The PDK used here is IHP SG13G2 with a modified .lib file: the timing, capacitance and power values were changed, while the .lef, .gds and wire RC files are unchanged. All results below are for the modified .lib, and differ from what the original PDK gives.

==> src/rtl/regfile_scoreboard.sv <==
// Register file with two combinational read ports, one write port and a
// per-register pending scoreboard used by decode to stall on RAW hazards.
module regfile_scoreboard #(
    parameter int unsigned DATA_W   = 16,
    parameter int unsigned ADDR_W   = 3,
    parameter bit          ZERO_REG = 1'b1,
    parameter bit          BYPASS   = 1'b1
) (
    input  logic              clk,
    input  logic              rst_n,
    input  logic [ADDR_W-1:0] rd_addr_a,
    input  logic [ADDR_W-1:0] rd_addr_b,
    output logic [DATA_W-1:0] rd_data_a,
    output logic [DATA_W-1:0] rd_data_b,
    output logic              rd_busy_a,
    output logic              rd_busy_b,
    input  logic              wr_en,
    input  logic [ADDR_W-1:0] wr_addr,
    input  logic [DATA_W-1:0] wr_data,
    input  logic              rsv_en,
    input  logic [ADDR_W-1:0] rsv_addr,
    output logic [ADDR_W:0]   pend_cnt,
    output logic              rsv_err
);

    localparam int unsigned NREG  = 1 << ADDR_W;
    localparam int unsigned CNT_W = ADDR_W + 1;

    logic [DATA_W-1:0] r_rf [NREG];
    logic [NREG-1:0]   r_pend;
    logic [CNT_W-1:0]  r_pend_cnt;
    logic              r_rsv_err;

    logic              w_wr_ok;
    logic              w_rsv_ok;
    logic              w_rsv_clash;
    logic              w_zero_a;
    logic              w_zero_b;
    logic              w_byp_a;
    logic              w_byp_b;
    logic [NREG-1:0]   w_pend_nxt;
    logic [CNT_W-1:0]  w_cnt_nxt;

    // Register 0 swallows writes and reservations when hard-wired to zero.
    assign w_wr_ok  = wr_en  && !(ZERO_REG && (wr_addr  == ADDR_W'(0)));
    assign w_rsv_ok = rsv_en && !(ZERO_REG && (rsv_addr == ADDR_W'(0)));

    // A reservation only clashes if the existing one is not being retired now.
    assign w_rsv_clash = w_rsv_ok && r_pend[rsv_addr]
                         && !(w_wr_ok && (wr_addr == rsv_addr));

    assign w_zero_a = ZERO_REG && (rd_addr_a == ADDR_W'(0));
    assign w_zero_b = ZERO_REG && (rd_addr_b == ADDR_W'(0));
    assign w_byp_a  = BYPASS && w_wr_ok && (wr_addr == rd_addr_a);
    assign w_byp_b  = BYPASS && w_wr_ok && (wr_addr == rd_addr_b);

    // Next pending vector: writeback clears, a same-cycle reservation wins.
    always_comb begin
        w_pend_nxt = r_pend;
        w_cnt_nxt  = '0;
        if (w_wr_ok) begin
            w_pend_nxt[wr_addr] = 1'b0;
        end
        if (w_rsv_ok) begin
            w_pend_nxt[rsv_addr] = 1'b1;
        end
        for (int unsigned i = 0; i < NREG; i++) begin
            w_cnt_nxt = w_cnt_nxt + CNT_W'(w_pend_nxt[i]);
        end
    end

    always_ff @(posedge clk or negedge rst_n) begin
        if (!rst_n) begin
            for (int unsigned i = 0; i < NREG; i++) begin
                r_rf[i] <= '0;
            end
        end else if (w_wr_ok) begin
            r_rf[wr_addr] <= wr_data;
        end
    end

    always_ff @(posedge clk or negedge rst_n) begin
        if (!rst_n) begin
            r_pend     <= '0;
            r_pend_cnt <= '0;
            r_rsv_err  <= 1'b0;
        end else begin
            r_pend     <= w_pend_nxt;
            r_pend_cnt <= w_cnt_nxt;
            if (w_rsv_clash) begin
                r_rsv_err <= 1'b1;
            end
        end
    end

    // Read port A: array lookup, then forwarding, then the zero override.
    always_comb begin
        rd_data_a = r_rf[rd_addr_a];
        rd_busy_a = r_pend[rd_addr_a];
        if (w_byp_a) begin
            rd_data_a = wr_data;
            rd_busy_a = 1'b0;
        end
        if (w_zero_a) begin
            rd_data_a = '0;
            rd_busy_a = 1'b0;
        end
    end

    always_comb begin
        rd_data_b = r_rf[rd_addr_b];
        rd_busy_b = r_pend[rd_addr_b];
        if (w_byp_b) begin
            rd_data_b = wr_data;
            rd_busy_b = 1'b0;
        end
        if (w_zero_b) begin
            rd_data_b = '0;
            rd_busy_b = 1'b0;
        end
    end

    assign pend_cnt = r_pend_cnt;
    assign rsv_err  = r_rsv_err;

endmodule
==> config.mk <==
export PLATFORM = ihp-sg13g2
export DESIGN_NAME = regfile_scoreboard
export DESIGN_NICKNAME = d
export VERILOG_FILES = /design/src/rtl/regfile_scoreboard.sv
export SDC_FILE = /design/constraint.sdc
export NUM_CORES = 1
export LEC_CHECK = 0
export BUFFER_PORTS_ARGS = -buffer_cell sg13g2_buf_2
export CORE_AREA = 20 20 175 217
export CTS_BUF_LIST = sg13g2_buf_4
export DETAILED_ROUTE_END_ITERATION = 8
export DIE_AREA = 0 0 195 237
export LIB_FILES = /design/modified/sg13g2_stdcell_typ_1p20V_25C.lib
export PLACE_DENSITY = 0.68
export RECOVER_POWER = 100
export SYNTH_ARGS = -nofsm -noshare
export SYNTH_HDL_FRONTEND = slang
export SYNTH_SLANG_ARGS = --single-unit
==> constraint.sdc <==
create_clock -name clk -period 6.3 [get_ports clk]
set_clock_uncertainty 0.15 [all_clocks]
set_input_delay 0.63 -clock clk [delete_from_list [all_inputs] [get_ports clk]]
set_output_delay 0.63 -clock clk [all_outputs]
set_load 0.01 [all_outputs]
==> ihp-sg13g2_excerpts/config.mk <==
# Excerpt of ihp-sg13g2/config.mk
# The design's config.mk overrides what is set with ?=.
export DONT_USE_CELLS += \
sg13g2_lgcp_1 \
sg13g2_sighold \
sg13g2_slgcp_1 \
sg13g2_dfrbp_2
export MIN_ROUTING_LAYER    ?= Metal2
export MAX_ROUTING_LAYER    ?= Metal5
==> ihp-sg13g2_excerpts/tech.lef <==
# Excerpt of ihp-sg13g2/lef/sg13g2_tech.lef
LAYER Metal1
  TYPE ROUTING ;
  DIRECTION HORIZONTAL ;
  PITCH 0.42 ;
  WIDTH 0.16 ;
END Metal1
LAYER Metal2
  TYPE ROUTING ;
  DIRECTION VERTICAL ;
  PITCH 0.48 ;
  WIDTH 0.20 ;
END Metal2
LAYER Metal3
  TYPE ROUTING ;
  DIRECTION HORIZONTAL ;
  PITCH 0.42 ;
  WIDTH 0.20 ;
END Metal3
LAYER Metal4
  TYPE ROUTING ;
  DIRECTION VERTICAL ;
  PITCH 0.48 ;
  WIDTH 0.20 ;
END Metal4
LAYER Metal5
  TYPE ROUTING ;
  DIRECTION HORIZONTAL ;
  PITCH 0.42 ;
  WIDTH 0.20 ;
END Metal5
# Excerpt of ihp-sg13g2/lef/sg13g2_stdcell.lef
SITE CoreSite
  CLASS CORE ;
  SIZE 0.48 BY 3.78 ;
END CoreSite
==> ihp-sg13g2_excerpts/setRC.tcl <==
# Excerpt of ihp-sg13g2/setRC.tcl
# Resistance in kohm and capacitance in pF, per um of wire. Final timing uses extracted values instead.
set_layer_rc -layer Metal2 -resistance 2.53519E-03 -capacitance 1.69121E-04
set_layer_rc -layer Metal3 -resistance 1.54329E-03 -capacitance 1.82832E-04
set_layer_rc -layer Metal4 -resistance 6.31424E-04 -capacitance 1.66454E-04
set_layer_rc -layer Metal5 -resistance 6.84051E-04 -capacitance 8.57431E-05
set_wire_rc -signal -resistance 2.07259E-03 -capacitance 1.73072E-04
set_wire_rc -clock -resistance 2.48603E-03 -capacitance 1.44812E-04
==> ihp-sg13g2_excerpts/modified/cells.lib <==
/* modified .lib: these are not the original PDK's values */
/* Excerpt of the modified library that the flow read. Cells: for some kinds of gate, the type with
   the most total area after synthesis. It also covers part of the worst setup path after layout.
   Delay tables are given for some arcs of that path, cut to the rows and columns near its slews and
   loads. Of an arc's conditions, only those that set its delay on the path are kept. The other
   tables are samples, cut to their first index points. Other cells, attributes and tables are
   omitted. */
/* /design/modified/sg13g2_stdcell_typ_1p20V_25C.lib (modified) */
library (sg13g2_stdcell_typ_1p20V_25C) {
  delay_model : table_lookup;
  capacitive_load_unit (1,pf);
  leakage_power_unit : "1pW";
  time_unit : "1ns";
  voltage_unit : "1V";
  nom_voltage : 1.2;
  power_lut_template (POWER_7x7ds1) {
    variable_1 : input_transition_time;
    variable_2 : total_output_net_capacitance;
  }
  lu_table_template (TIMING_DELAY_7x7ds1) {
    variable_1 : input_net_transition;
    variable_2 : total_output_net_capacitance;
  }
  power_lut_template (passive_POWER_7x1ds1) {
    variable_1 : input_transition_time;
  }
  cell (sg13g2_a21oi_1) {
    area : 9.072;
    pin (Y) {
      direction : "output";
      function : "!((A1*A2)+B1)";
      timing () {
        related_pin : "A2";
        timing_sense : negative_unate;
        timing_type : combinational;
        cell_rise (TIMING_DELAY_7x7ds1) {
          index_1 ("0.0186, 0.0966, 0.174");
          index_2 ("0.039, 0.0648");
          values ( \
            "0.437341, 0.673412", \
            "0.489997, 0.725988", \
            "0.535359, 0.771615" \
          );
        }
      }
      timing () {
        related_pin : "B1";
        timing_sense : negative_unate;
        timing_type : combinational;
        when : "(A1 * !A2)";
        cell_fall (TIMING_DELAY_7x7ds1) {
          index_1 ("0.0186, 0.0966, 0.174");
          index_2 ("0.001, 0.0234");
          values ( \
            "0.0351725, 0.117478", \
            "0.0695966, 0.190426", \
            "0.087915, 0.24493" \
          );
        }
      }
    }
    pin (A1) {
      direction : "input";
      capacitance : 0.00319476;
      rise_capacitance : 0.00316508;
      fall_capacitance : 0.00322444;
    }
    pin (A2) {
      direction : "input";
      capacitance : 0.00323246;
      rise_capacitance : 0.00328157;
      fall_capacitance : 0.00318335;
    }
    pin (B1) {
      direction : "input";
      capacitance : 0.00305099;
      rise_capacitance : 0.00312573;
      fall_capacitance : 0.00297626;
    }
  }
  cell (sg13g2_a221oi_1) {
    area : 14.5152;
    cell_leakage_power : 352.019;
    pin (Y) {
      direction : "output";
      function : "!((A1*A2)+(B1*B2)+C1)";
    }
    pin (A1) {
      direction : "input";
      capacitance : 0.00314454;
      rise_capacitance : 0.00311773;
      fall_capacitance : 0.00317136;
    }
    pin (A2) {
      direction : "input";
      capacitance : 0.00318262;
      rise_capacitance : 0.00323381;
      fall_capacitance : 0.00313144;
    }
    pin (B1) {
      direction : "input";
      capacitance : 0.0031;
      rise_capacitance : 0.00309118;
      fall_capacitance : 0.00310882;
    }
    pin (B2) {
      direction : "input";
      capacitance : 0.00320183;
      rise_capacitance : 0.00327036;
      fall_capacitance : 0.0031333;
    }
    pin (C1) {
      direction : "input";
      capacitance : 0.00302725;
      rise_capacitance : 0.00310937;
      fall_capacitance : 0.00294514;
    }
  }
  cell (sg13g2_and2_1) {
    area : 9.072;
    cell_leakage_power : 218.8;
    pin (X) {
      direction : "output";
      function : "(A*B)";
      timing () {
        related_pin : "A";
        timing_sense : positive_unate;
        timing_type : combinational;
        cell_rise (TIMING_DELAY_7x7ds1) {
          index_1 ("0.0186, 0.0966, 0.174");
          index_2 ("0.001, 0.0234");
          values ( \
            "0.0662975, 0.135082", \
            "0.0984872, 0.168245", \
            "0.119611, 0.190195" \
          );
        }
      }
    }
    pin (A) {
      direction : "input";
      capacitance : 0.00200862;
      rise_capacitance : 0.00201005;
      fall_capacitance : 0.00200718;
    }
    pin (B) {
      direction : "input";
      capacitance : 0.00200353;
      rise_capacitance : 0.00204571;
      fall_capacitance : 0.00196136;
    }
  }
  cell (sg13g2_buf_1) {
    area : 7.2576;
    cell_leakage_power : 132.38;
    pin (X) {
      direction : "output";
      function : "A";
      timing () {
        related_pin : "A";
        timing_sense : positive_unate;
        timing_type : combinational;
        cell_fall (TIMING_DELAY_7x7ds1) {
          index_1 ("0.0186, 0.0966");
          index_2 ("0.001, 0.0234");
          values ( \
            "0.0526983, 0.107891", \
            "0.0854813, 0.142136" \
          );
        }
      }
      internal_power () {
        related_pin : "A";
        rise_power (POWER_7x7ds1) {
          index_1 ("0.0186, 0.0966, 0.174");
          index_2 ("0.001, 0.0234, 0.039");
          values ( \
            "0.005943, 0.0063694, 0.00635845", \
            "0.00566077, 0.00601027, 0.00609015", \
            "0.00570028, 0.00595667, 0.00596564" \
          );
        }
      }
    }
    pin (A) {
      direction : "input";
      capacitance : 0.00185598;
      rise_capacitance : 0.00188004;
      fall_capacitance : 0.00183192;
    }
  }
  cell (sg13g2_dfrbpq_1) {
    area : 48.9888;
    cell_leakage_power : 750.459;
    pin (Q) {
      direction : "output";
      function : "IQ";
      timing () {
        related_pin : "CLK";
        timing_sense : non_unate;
        timing_type : rising_edge;
        cell_rise (TIMING_DELAY_7x7ds1) {
          index_1 ("0.0186, 0.0966, 0.174");
          index_2 ("0.001, 0.0234, 0.039");
          values ( \
            "0.171943, 0.243712, 0.291359", \
            "0.213271, 0.285672, 0.333447", \
            "0.241507, 0.313775, 0.361538" \
          );
        }
      }
    }
    pin (CLK) {
      direction : "input";
      capacitance : 0.00210496;
      rise_capacitance : 0.00225671;
      fall_capacitance : 0.00192791;
      internal_power () {
        rise_power (passive_POWER_7x1ds1) {
          index_1 ("0.0186, 0.0966, 0.174");
          values ( \
            "0.0100526, 0.00970106, 0.00972508" \
          );
        }
      }
    }
    pin (D) {
      direction : "input";
      capacitance : 0.00107891;
      rise_capacitance : 0.00107124;
      fall_capacitance : 0.00108659;
    }
    pin (RESET_B) {
      direction : "input";
      capacitance : 0.00386586;
      rise_capacitance : 0.00387341;
      fall_capacitance : 0.00385957;
    }
    ff (IQ,IQN) {
      clear : "RESET_B'";
      clocked_on : "CLK";
      next_state : "D";
    }
  }
  cell (sg13g2_inv_1) {
    area : 5.4432;
    cell_leakage_power : 146.167;
    pin (Y) {
      direction : "output";
      function : "!(A)";
      timing () {
        related_pin : "A";
        timing_sense : negative_unate;
        timing_type : combinational;
        cell_rise (TIMING_DELAY_7x7ds1) {
          index_1 ("0.0186, 0.0966, 0.174");
          index_2 ("0.001, 0.0234");
          values ( \
            "0.0285849, 0.118007", \
            "0.0553684, 0.177057", \
            "0.0687484, 0.223832" \
          );
        }
      }
    }
    pin (A) {
      direction : "input";
      capacitance : 0.0025807;
      rise_capacitance : 0.00262728;
      fall_capacitance : 0.00253414;
    }
  }
  cell (sg13g2_mux2_1) {
    area : 18.144;
    cell_leakage_power : 596.14;
    pin (X) {
      direction : "output";
      function : "(!S*A0)+(S*A1)";
      timing () {
        related_pin : "A0";
        timing_sense : positive_unate;
        timing_type : combinational;
        cell_rise (TIMING_DELAY_7x7ds1) {
          index_1 ("0.0186, 0.0966, 0.174");
          index_2 ("0.001, 0.0234, 0.039");
          values ( \
            "0.1112, 0.2106, 0.27308", \
            "0.161187, 0.261055, 0.32367", \
            "0.195202, 0.296327, 0.359144" \
          );
        }
      }
      internal_power () {
        related_pin : "S";
        rise_power (POWER_7x7ds1) {
          index_1 ("0.0186, 0.0966, 0.174");
          index_2 ("0.001, 0.0234");
          values ( \
            "0.00717065, 0.00747132", \
            "0.00709849, 0.00738392", \
            "0.00707384, 0.00730334" \
          );
        }
      }
    }
    pin (A0) {
      direction : "input";
      capacitance : 0.00214102;
      rise_capacitance : 0.00217372;
      fall_capacitance : 0.00210832;
    }
    pin (A1) {
      direction : "input";
      capacitance : 0.00222115;
      rise_capacitance : 0.00225371;
      fall_capacitance : 0.00218859;
    }
    pin (S) {
      direction : "input";
      capacitance : 0.00388874;
      rise_capacitance : 0.00392437;
      fall_capacitance : 0.0038531;
    }
  }
  cell (sg13g2_nand2_1) {
    area : 7.2576;
    cell_leakage_power : 207.989;
    pin (Y) {
      direction : "output";
      function : "!(A*B)";
    }
    pin (A) {
      direction : "input";
      capacitance : 0.00323224;
      rise_capacitance : 0.00327896;
      fall_capacitance : 0.00318553;
    }
    pin (B) {
      direction : "input";
      capacitance : 0.00333549;
      rise_capacitance : 0.00346755;
      fall_capacitance : 0.00320342;
    }
  }
  cell (sg13g2_nand2b_1) {
    area : 9.072;
    pin (Y) {
      direction : "output";
      function : "!(!A_N*B)";
      timing () {
        related_pin : "A_N";
        timing_sense : positive_unate;
        timing_type : combinational;
        cell_fall (TIMING_DELAY_7x7ds1) {
          index_1 ("0.0186, 0.0966, 0.174");
          index_2 ("0.001, 0.0234");
          values ( \
            "0.0833249, 0.211052", \
            "0.126161, 0.254678", \
            "0.152737, 0.281649" \
          );
        }
      }
    }
    pin (A_N) {
      direction : "input";
      capacitance : 0.00251124;
      rise_capacitance : 0.00254475;
      fall_capacitance : 0.00247773;
    }
    pin (B) {
      direction : "input";
      capacitance : 0.00338841;
      rise_capacitance : 0.00352096;
      fall_capacitance : 0.00325588;
    }
  }
  cell (sg13g2_nor2_1) {
    area : 7.2576;
    pin (Y) {
      direction : "output";
      function : "!(A+B)";
      timing () {
        related_pin : "B";
        timing_sense : negative_unate;
        timing_type : combinational;
        cell_rise (TIMING_DELAY_7x7ds1) {
          index_1 ("0.174, 0.3294");
          index_2 ("0.001, 0.0234");
          values ( \
            "0.0621933, 0.208075", \
            "0.0770322, 0.259482" \
          );
        }
      }
    }
    pin (A) {
      direction : "input";
      capacitance : 0.00346638;
      rise_capacitance : 0.00343389;
      fall_capacitance : 0.00349887;
    }
    pin (B) {
      direction : "input";
      capacitance : 0.00332773;
      rise_capacitance : 0.00341176;
      fall_capacitance : 0.00324369;
    }
  }
  cell (sg13g2_nor2b_1) {
    area : 9.072;
    cell_leakage_power : 173.243;
    pin (Y) {
      direction : "output";
      function : "!(A+!B_N)";
    }
    pin (A) {
      direction : "input";
      capacitance : 0.00333277;
      rise_capacitance : 0.00341701;
      fall_capacitance : 0.00324852;
    }
    pin (B_N) {
      direction : "input";
      capacitance : 0.00258316;
      rise_capacitance : 0.00261759;
      fall_capacitance : 0.00254874;
    }
  }
  cell (sg13g2_o21ai_1) {
    area : 9.072;
    cell_leakage_power : 235.55;
    pin (Y) {
      direction : "output";
      function : "!((A1+A2)*B1)";
      timing () {
        related_pin : "B1";
        timing_sense : negative_unate;
        timing_type : combinational;
        when : "(!A1 * A2)";
        cell_rise (TIMING_DELAY_7x7ds1) {
          index_1 ("0.0186, 0.0966");
          index_2 ("0.001, 0.0234");
          values ( \
            "0.0387927, 0.153717", \
            "0.0739882, 0.217939" \
          );
        }
      }
    }
    pin (A1) {
      direction : "input";
      capacitance : 0.00394471;
      rise_capacitance : 0.00405309;
      fall_capacitance : 0.00383634;
    }
    pin (A2) {
      direction : "input";
      capacitance : 0.0039085;
      rise_capacitance : 0.00412722;
      fall_capacitance : 0.00368978;
    }
    pin (B1) {
      direction : "input";
      capacitance : 0.00375527;
      rise_capacitance : 0.00386056;
      fall_capacitance : 0.00364998;
    }
  }
  cell (sg13g2_or3_1) {
    area : 12.7008;
    cell_leakage_power : 241.408;
    pin (X) {
      direction : "output";
      function : "(A+B+C)";
      timing () {
        related_pin : "C";
        timing_sense : positive_unate;
        timing_type : combinational;
        cell_fall (TIMING_DELAY_7x7ds1) {
          index_1 ("0.0186, 0.0966, 0.174");
          index_2 ("0.001, 0.0234");
          values ( \
            "0.175718, 0.292282", \
            "0.220436, 0.338015", \
            "0.256409, 0.376027" \
          );
        }
      }
    }
    pin (A) {
      direction : "input";
      capacitance : 0.0025164;
      rise_capacitance : 0.00252667;
      fall_capacitance : 0.00250615;
    }
    pin (B) {
      direction : "input";
      capacitance : 0.0024518;
      rise_capacitance : 0.00248745;
      fall_capacitance : 0.00241615;
    }
    pin (C) {
      direction : "input";
      capacitance : 0.00233099;
      rise_capacitance : 0.00242441;
      fall_capacitance : 0.00223758;
    }
  }
  cell (sg13g2_tielo) {
    area : 7.2576;
    cell_leakage_power : 79.8302;
    pin (L_LO) {
      direction : "output";
      function : "0";
    }
  }
  cell (sg13g2_xnor2_1) {
    area : 14.5152;
    cell_leakage_power : 296.046;
    pin (Y) {
      direction : "output";
      function : "!(A^B)";
      timing () {
        related_pin : "A";
        timing_sense : non_unate;
        timing_type : combinational;
        cell_rise (TIMING_DELAY_7x7ds1) {
          index_1 ("0.0186, 0.0966");
          index_2 ("0.001, 0.0234");
          values ( \
            "0.069083, 0.236747", \
            "0.104061, 0.2776" \
          );
        }
      }
    }
    pin (A) {
      direction : "input";
      capacitance : 0.00427256;
      rise_capacitance : 0.00429778;
      fall_capacitance : 0.00424734;
    }
    pin (B) {
      direction : "input";
      capacitance : 0.00386712;
      rise_capacitance : 0.0038833;
      fall_capacitance : 0.00385093;
    }
  }
}
Results with the modified .lib:
[The excerpt's cells in the synthesized netlist]
Instances and area
  dfrbpq_1: count 124, area 6074.6 µm²
  mux2_1: count 147, area 2667.2 µm²
  buf_1: count 68, area 493.5 µm²
  o21ai_1: count 33, area 299.4 µm²
  a221oi_1: count 18, area 261.3 µm²
  nor2b_1: count 26, area 235.9 µm²
  nand2_1: count 32, area 232.2 µm²
  a21oi_1: count 25, area 226.8 µm²
  xnor2_1: count 11, area 159.7 µm²
  nor2_1: count 20, area 145.2 µm²
  or3_1: count 5, area 63.5 µm²
  nand2b_1: count 6, area 54.4 µm²
  and2_1: count 3, area 27.2 µm²
  inv_1: count 5, area 27.2 µm²
  tielo: count 1, area 7.3 µm²
  other types (16): count 121, area 2336.2 µm²
  total: count 645, area 13311.5 µm²

[Worst setup path after layout, arc by arc]
Extracted parasitics: loads include the wires, and delays are computed at the effective capacitance, not at the whole load.
Start of the path
  path type: in2out
  input arrival: 0.6300 ns
Arcs
  buf_1: pins A to X, edge in and out fall to fall, wire delay to the input 0.0000 ns, input slew 0.0001 ns, fanout 5, load capacitance 0.0194 pF, arc delay 0.0897 ns, output arrival 0.7197 ns
  nand2b_1: pins A_N to Y, edge in and out fall to fall, wire delay to the input 0.0004 ns, input slew 0.0678 ns, fanout 5, load capacitance 0.0229 pF, arc delay 0.2358 ns, output arrival 0.9558 ns
  nor2_1: pins B to Y, edge in and out fall to rise, wire delay to the input 0.0002 ns, input slew 0.1872 ns, fanout 1, load capacitance 0.0034 pF, arc delay 0.0795 ns, output arrival 1.0356 ns
  a21oi_1: pins B1 to Y, edge in and out rise to fall, wire delay to the input 0.0000 ns, input slew 0.0656 ns, fanout 1, load capacitance 0.0031 pF, arc delay 0.0658 ns, output arrival 1.1014 ns
  or3_1: pins C to X, edge in and out fall to fall, wire delay to the input 0.0000 ns, input slew 0.0967 ns, fanout 1, load capacitance 0.0042 pF, arc delay 0.2374 ns, output arrival 1.3389 ns
  a21oi_1: pins A2 to Y, edge in and out fall to rise, wire delay to the input 0.0000 ns, input slew 0.0590 ns, fanout 8, load capacitance 0.0391 pF, arc delay 0.4647 ns, output arrival 1.8036 ns
  buf_1: pins A to X, edge in and out rise to rise, wire delay to the input 0.0009 ns, input slew 0.5364 ns, fanout 8, load capacitance 0.0477 pF, arc delay 0.3000 ns, output arrival 2.1045 ns
  buf_1: pins A to X, edge in and out rise to rise, wire delay to the input 0.0016 ns, input slew 0.2007 ns, fanout 5, load capacitance 0.0282 pF, arc delay 0.1894 ns, output arrival 2.2955 ns
  buf_1: pins A to X, edge in and out rise to rise, wire delay to the input 0.0004 ns, input slew 0.1215 ns, fanout 8, load capacitance 0.0362 pF, arc delay 0.1919 ns, output arrival 2.4878 ns
  nand2_1: pins B to Y, edge in and out rise to fall, wire delay to the input 0.0003 ns, input slew 0.1533 ns, fanout 1, load capacitance 0.0051 pF, arc delay 0.1217 ns, output arrival 2.6098 ns
  o21ai_1: pins B1 to Y, edge in and out fall to rise, wire delay to the input 0.0000 ns, input slew 0.0725 ns, fanout 1, load capacitance 0.0057 pF, arc delay 0.0917 ns, output arrival 2.7016 ns
  buf_1: pins A to X, edge in and out rise to rise, wire delay to the input 0.0001 ns, input slew 0.1570 ns, fanout 1, load capacitance 0.0139 pF, arc delay 0.1375 ns, output arrival 2.8391 ns
End of the path
  data arrival time: 2.8393 ns
  data required time: 5.5200 ns
  path slack: 2.6807 ns

Results with the modified .lib:
==> summary.json <==
{
  "fin_hold_ws_ps": 175,
  "wirelength_um": 28100,
  "synth_area_per_cell_sq_um": 20.6,
  "std_cell_rows": 51,
  "synth_top_area_cell": "dfrbpq_1",
  "synth_ff_type": "dfrbpq_1",
  "place_ws_ps": 2620,
  "setup_violations": 0,
  "clock.fmax_ghz": 0.276,
  "grt_setup_unrepaired": "no",
  "tritoncts.num_buffers": 49,
  "final_util_pct": 49.2,
  "worst-endpoint-required_ps": 5520,
  "cts_post_setup_buffers_inserted": 0,
  "postSynthNetCount": 677,
  "finalMaxSlewViolations": 0,
  "first_iter_violations": 298,
  "post_route_cells_drive_above_1_share_pct": 9.75,
  "wire_length_of_the_first_global_routing_pass_um": 43300,
  "port-buffer-count": 70,
  "cp.arrival_ps": 2840,
  "synth_cell_types": 31,
  "cts_tree": "built",
  "worst_path_dominant_cell_family": "buffers and inverters",
  "detailroute.via_count": 5731,
  "first_global_vias": 6002,
  "worst_slew_pin_slew_ps": 699,
  "postSynthRegisterBits": 124,
  "insertedDiodeCount": 0,
  "metal3_wirelength_from_detailed_routing_um": 12200,
  "post-synth-top-area-fraction_pct": 45.6,
  "worst_setup_path_end_kind": "primary output",
  "die_area_sq_mm": 0.0462,
  "placed_cells": 737,
  "fillCellCount": 1653,
  "path_cells": "buf_1, nand2b_1, nor2_1, a21oi_1, or3_1, a21oi_1, buf_1, buf_1, buf_1, nand2_1, o21ai_1, buf_1",
  "worst_hold_path_type": "flop to flop",
  "cts.sink_count": 124,
  "max-clock-path-buffers": 3,
  "worst_setup_hold_path_clk_slew_ps": 30,
  "maximum_number_of_pins_on_one_net_before_global_route_repair": 17,
  "drc_errors": 0,
  "finish.net_count": 820,
  "maxUsedRoutingLayer": "Metal4",
  "layout_worst_path_cycle_share_pct": 57.4,
  "post_synth_inst_count": 645,
  "place_congestion": 0.526,
  "wl_metal2_um": 15000,
  "wl_metal4_um": 873,
  "core_sq_mm": 0.0298,
  "gr-total-overflow": 0,
  "top_ports": 71,
  "timing.slew.headroom_pct": 72.1,
  "power.leakage_nw": 1500,
  "detailed_routing_iteration_count_for_the_pre_antenna_repair_pass": 5,
  "critical-path-top-cell-by-count": "buf_1",
  "tap_cells": 0,
  "status": "complete, but fails checks",
  "die_height_um": 237,
  "detailedPlacementHpwl_um": 21100,
  "ys_top_cells_by_count": "mux2_1, dfrbpq_1, buf_1",
  "netlist_top_cells_area": "dfrbpq_1, mux2_1, mux4_1",
  "flow.area_growth_from_synthesis_pct": 10.1,
  "stdcell_count": 790,
  "hold_path.startpoint": "rsv_err$_DFFE_PN0P_",
  "viasPerCell": 7.25,
  "initial_utilization_pct": 44.7,
  "synth-warning-count": 1,
  "clock_tree.htree_level_count": 5,
  "setup.worst_path.class": "input pin to primary output",
  "fp.dieW_um": 195,
  "grt_util_all_layers_pct": 8.21,
  "yosys.cell_count.top_type": "mux2_1",
  "worst_ir_drop_vdd_mv": 2.22,
  "timing.critical_path.depth": 12,
  "critical_path.max_fanout": 8,
  "hold-path-cell-count": 1,
  "source_of_the_critical_timing_path": "wr_addr[1]",
  "setup_tns_ps": 0,
  "grt_antenna_before_repair": 0,
  "critPathSlowestCell": "a21oi_1",
  "drt.antenna.violating_nets": 0,
  "power.density_mw_per_mm2": 143,
  "cts_resized": 0,
  "path_buf_inv": 5,
  "timing.reg2reg.worst_path_depth": 7,
  "synth_seq_area_share_pct": 45.6,
  "worst_skew_pair.late_latency_ps": 370,
  "postLayoutSetupSlackWorst_ps": 2680,
  "layout_min_cycle_time_ps": 3620,
  "ctsRootBufferMaster": "buf_4",
  "wl_per_cell_um": 35.5,
  "pins_over_their_fanout_limit": 1,
  "synth_area_sq_mm": 0.0133,
  "number_of_violations_of_the_max_capacitance_limit": 0,
  "number_of_hold_buffers_added_after_cts": 0,
  "violations": "max-fanout violations",
  "worst_reg2reg_path_startpoint": "r_pend[3]$_DFF_PN0_",
  "worstSetupStartpointType": "input pin",
  "critical-path-max-stage-delay_ps": 460,
  "finalHoldViolations": 0
}
-- worst register-to-register path, stage delays in order (launching register included) --
cell      delay [ps]
dfrbpq_1         230
a22oi_1          420
inv_1            370
or4_1            410
a21oi_1          140
a221oi_1         120
o21ai_1          210
xor2_1           190
-- final cells by class --
type,instances,area (sq um),area share (%)
multi-input combinational,439,6550,44.7
inverter,5,27.2,0.186
sequential,124,6070,41.4
clock inverter,4,21.8,0.149
tie,1,7.26,0.0495
clock buffer,49,711,4.85
timing repair buffer,168,1270,8.65
-- report_power, final --
group	switching, W	internal (W)
sequential	0.0000731	0.00116
combinational	0.000186	0.000193
clock	0.000187	0.000296
total	0.000447	0.00165
-- cell usage in the layout (no fill, tap or decap), drive strengths merged --
| cell | n |
|---|---|
| mux2 | 147 |
| and4 | 1 |
| a21oi | 25 |
| or4 | 1 |
| nand4 | 4 |
| nand2b | 7 |
| and3 | 1 |
| a221oi | 18 |
| nor2b | 26 |
| xnor2 | 11 |
| tielo | 1 |
| nor2 | 20 |
| nand3 | 6 |
| nand2 | 33 |
| inv | 9 |
| o21ai | 33 |
| xor2 | 2 |
| mux4 | 35 |
| and2 | 3 |
| or3 | 5 |
| nor3 | 20 |
| a21o | 16 |
| dfrbpq | 124 |
| buf | 217 |
| a22oi | 21 |
| or2 | 4 |
-- through the flow --
stage,power (W),area (sq um)
2_1_floorplan,0.00149,13300
5_1_grt,0.00220,14700
3_5_place_dp,0.00164,14000
6_report,0.00210,14700
3_3_place_gp,0.00162,14000
4_1_cts,0.00211,14700
-- registers in the layout, indices dropped and copies added (netlist names) --
signal / count
pend_cnt: 4
r_pend: 7
r_rf: 112
rsv_err: 1
-- logic make-up (layout without fill, tap and decap cells) --
logic type | after synthesis | after routing | synth area share [%]
buf+inv | 81 | 226 | 5.11
compound gates | 113 | 113 | 9.15
mux | 182 | 182 | 30.1
simple gates | 131 | 131 | 8.57
flops | 124 | 124 | 45.6
xor+xnor | 13 | 13 | 1.42
other cells | 1 | 1 | 0.0545
-- final timing paths --
kind	endpoint	slack, ps
worst max register to register	pend_cnt[1]$_DFF_PN0_	3930
worst min-delay path	rsv_err$_DFFE_PN0P_	170
max in group asynchronous	r_rf[66]$_DFFE_PN0P_	4110
worst min register to register	rsv_err$_DFFE_PN0P_	170
min in group asynchronous	r_rf[57]$_DFFE_PN0P_	370
worst max-delay path	rd_data_a[11]	2680
-- per-layer routing --
metal   up-vias  global-route usage [%]
Metal1     2787                       -
Metal2     2776                    21.6
Metal3      168                    12.4
Metal4        0                       0
Metal5        -                       0
Note: power is estimated with default switching activity, not from simulation.
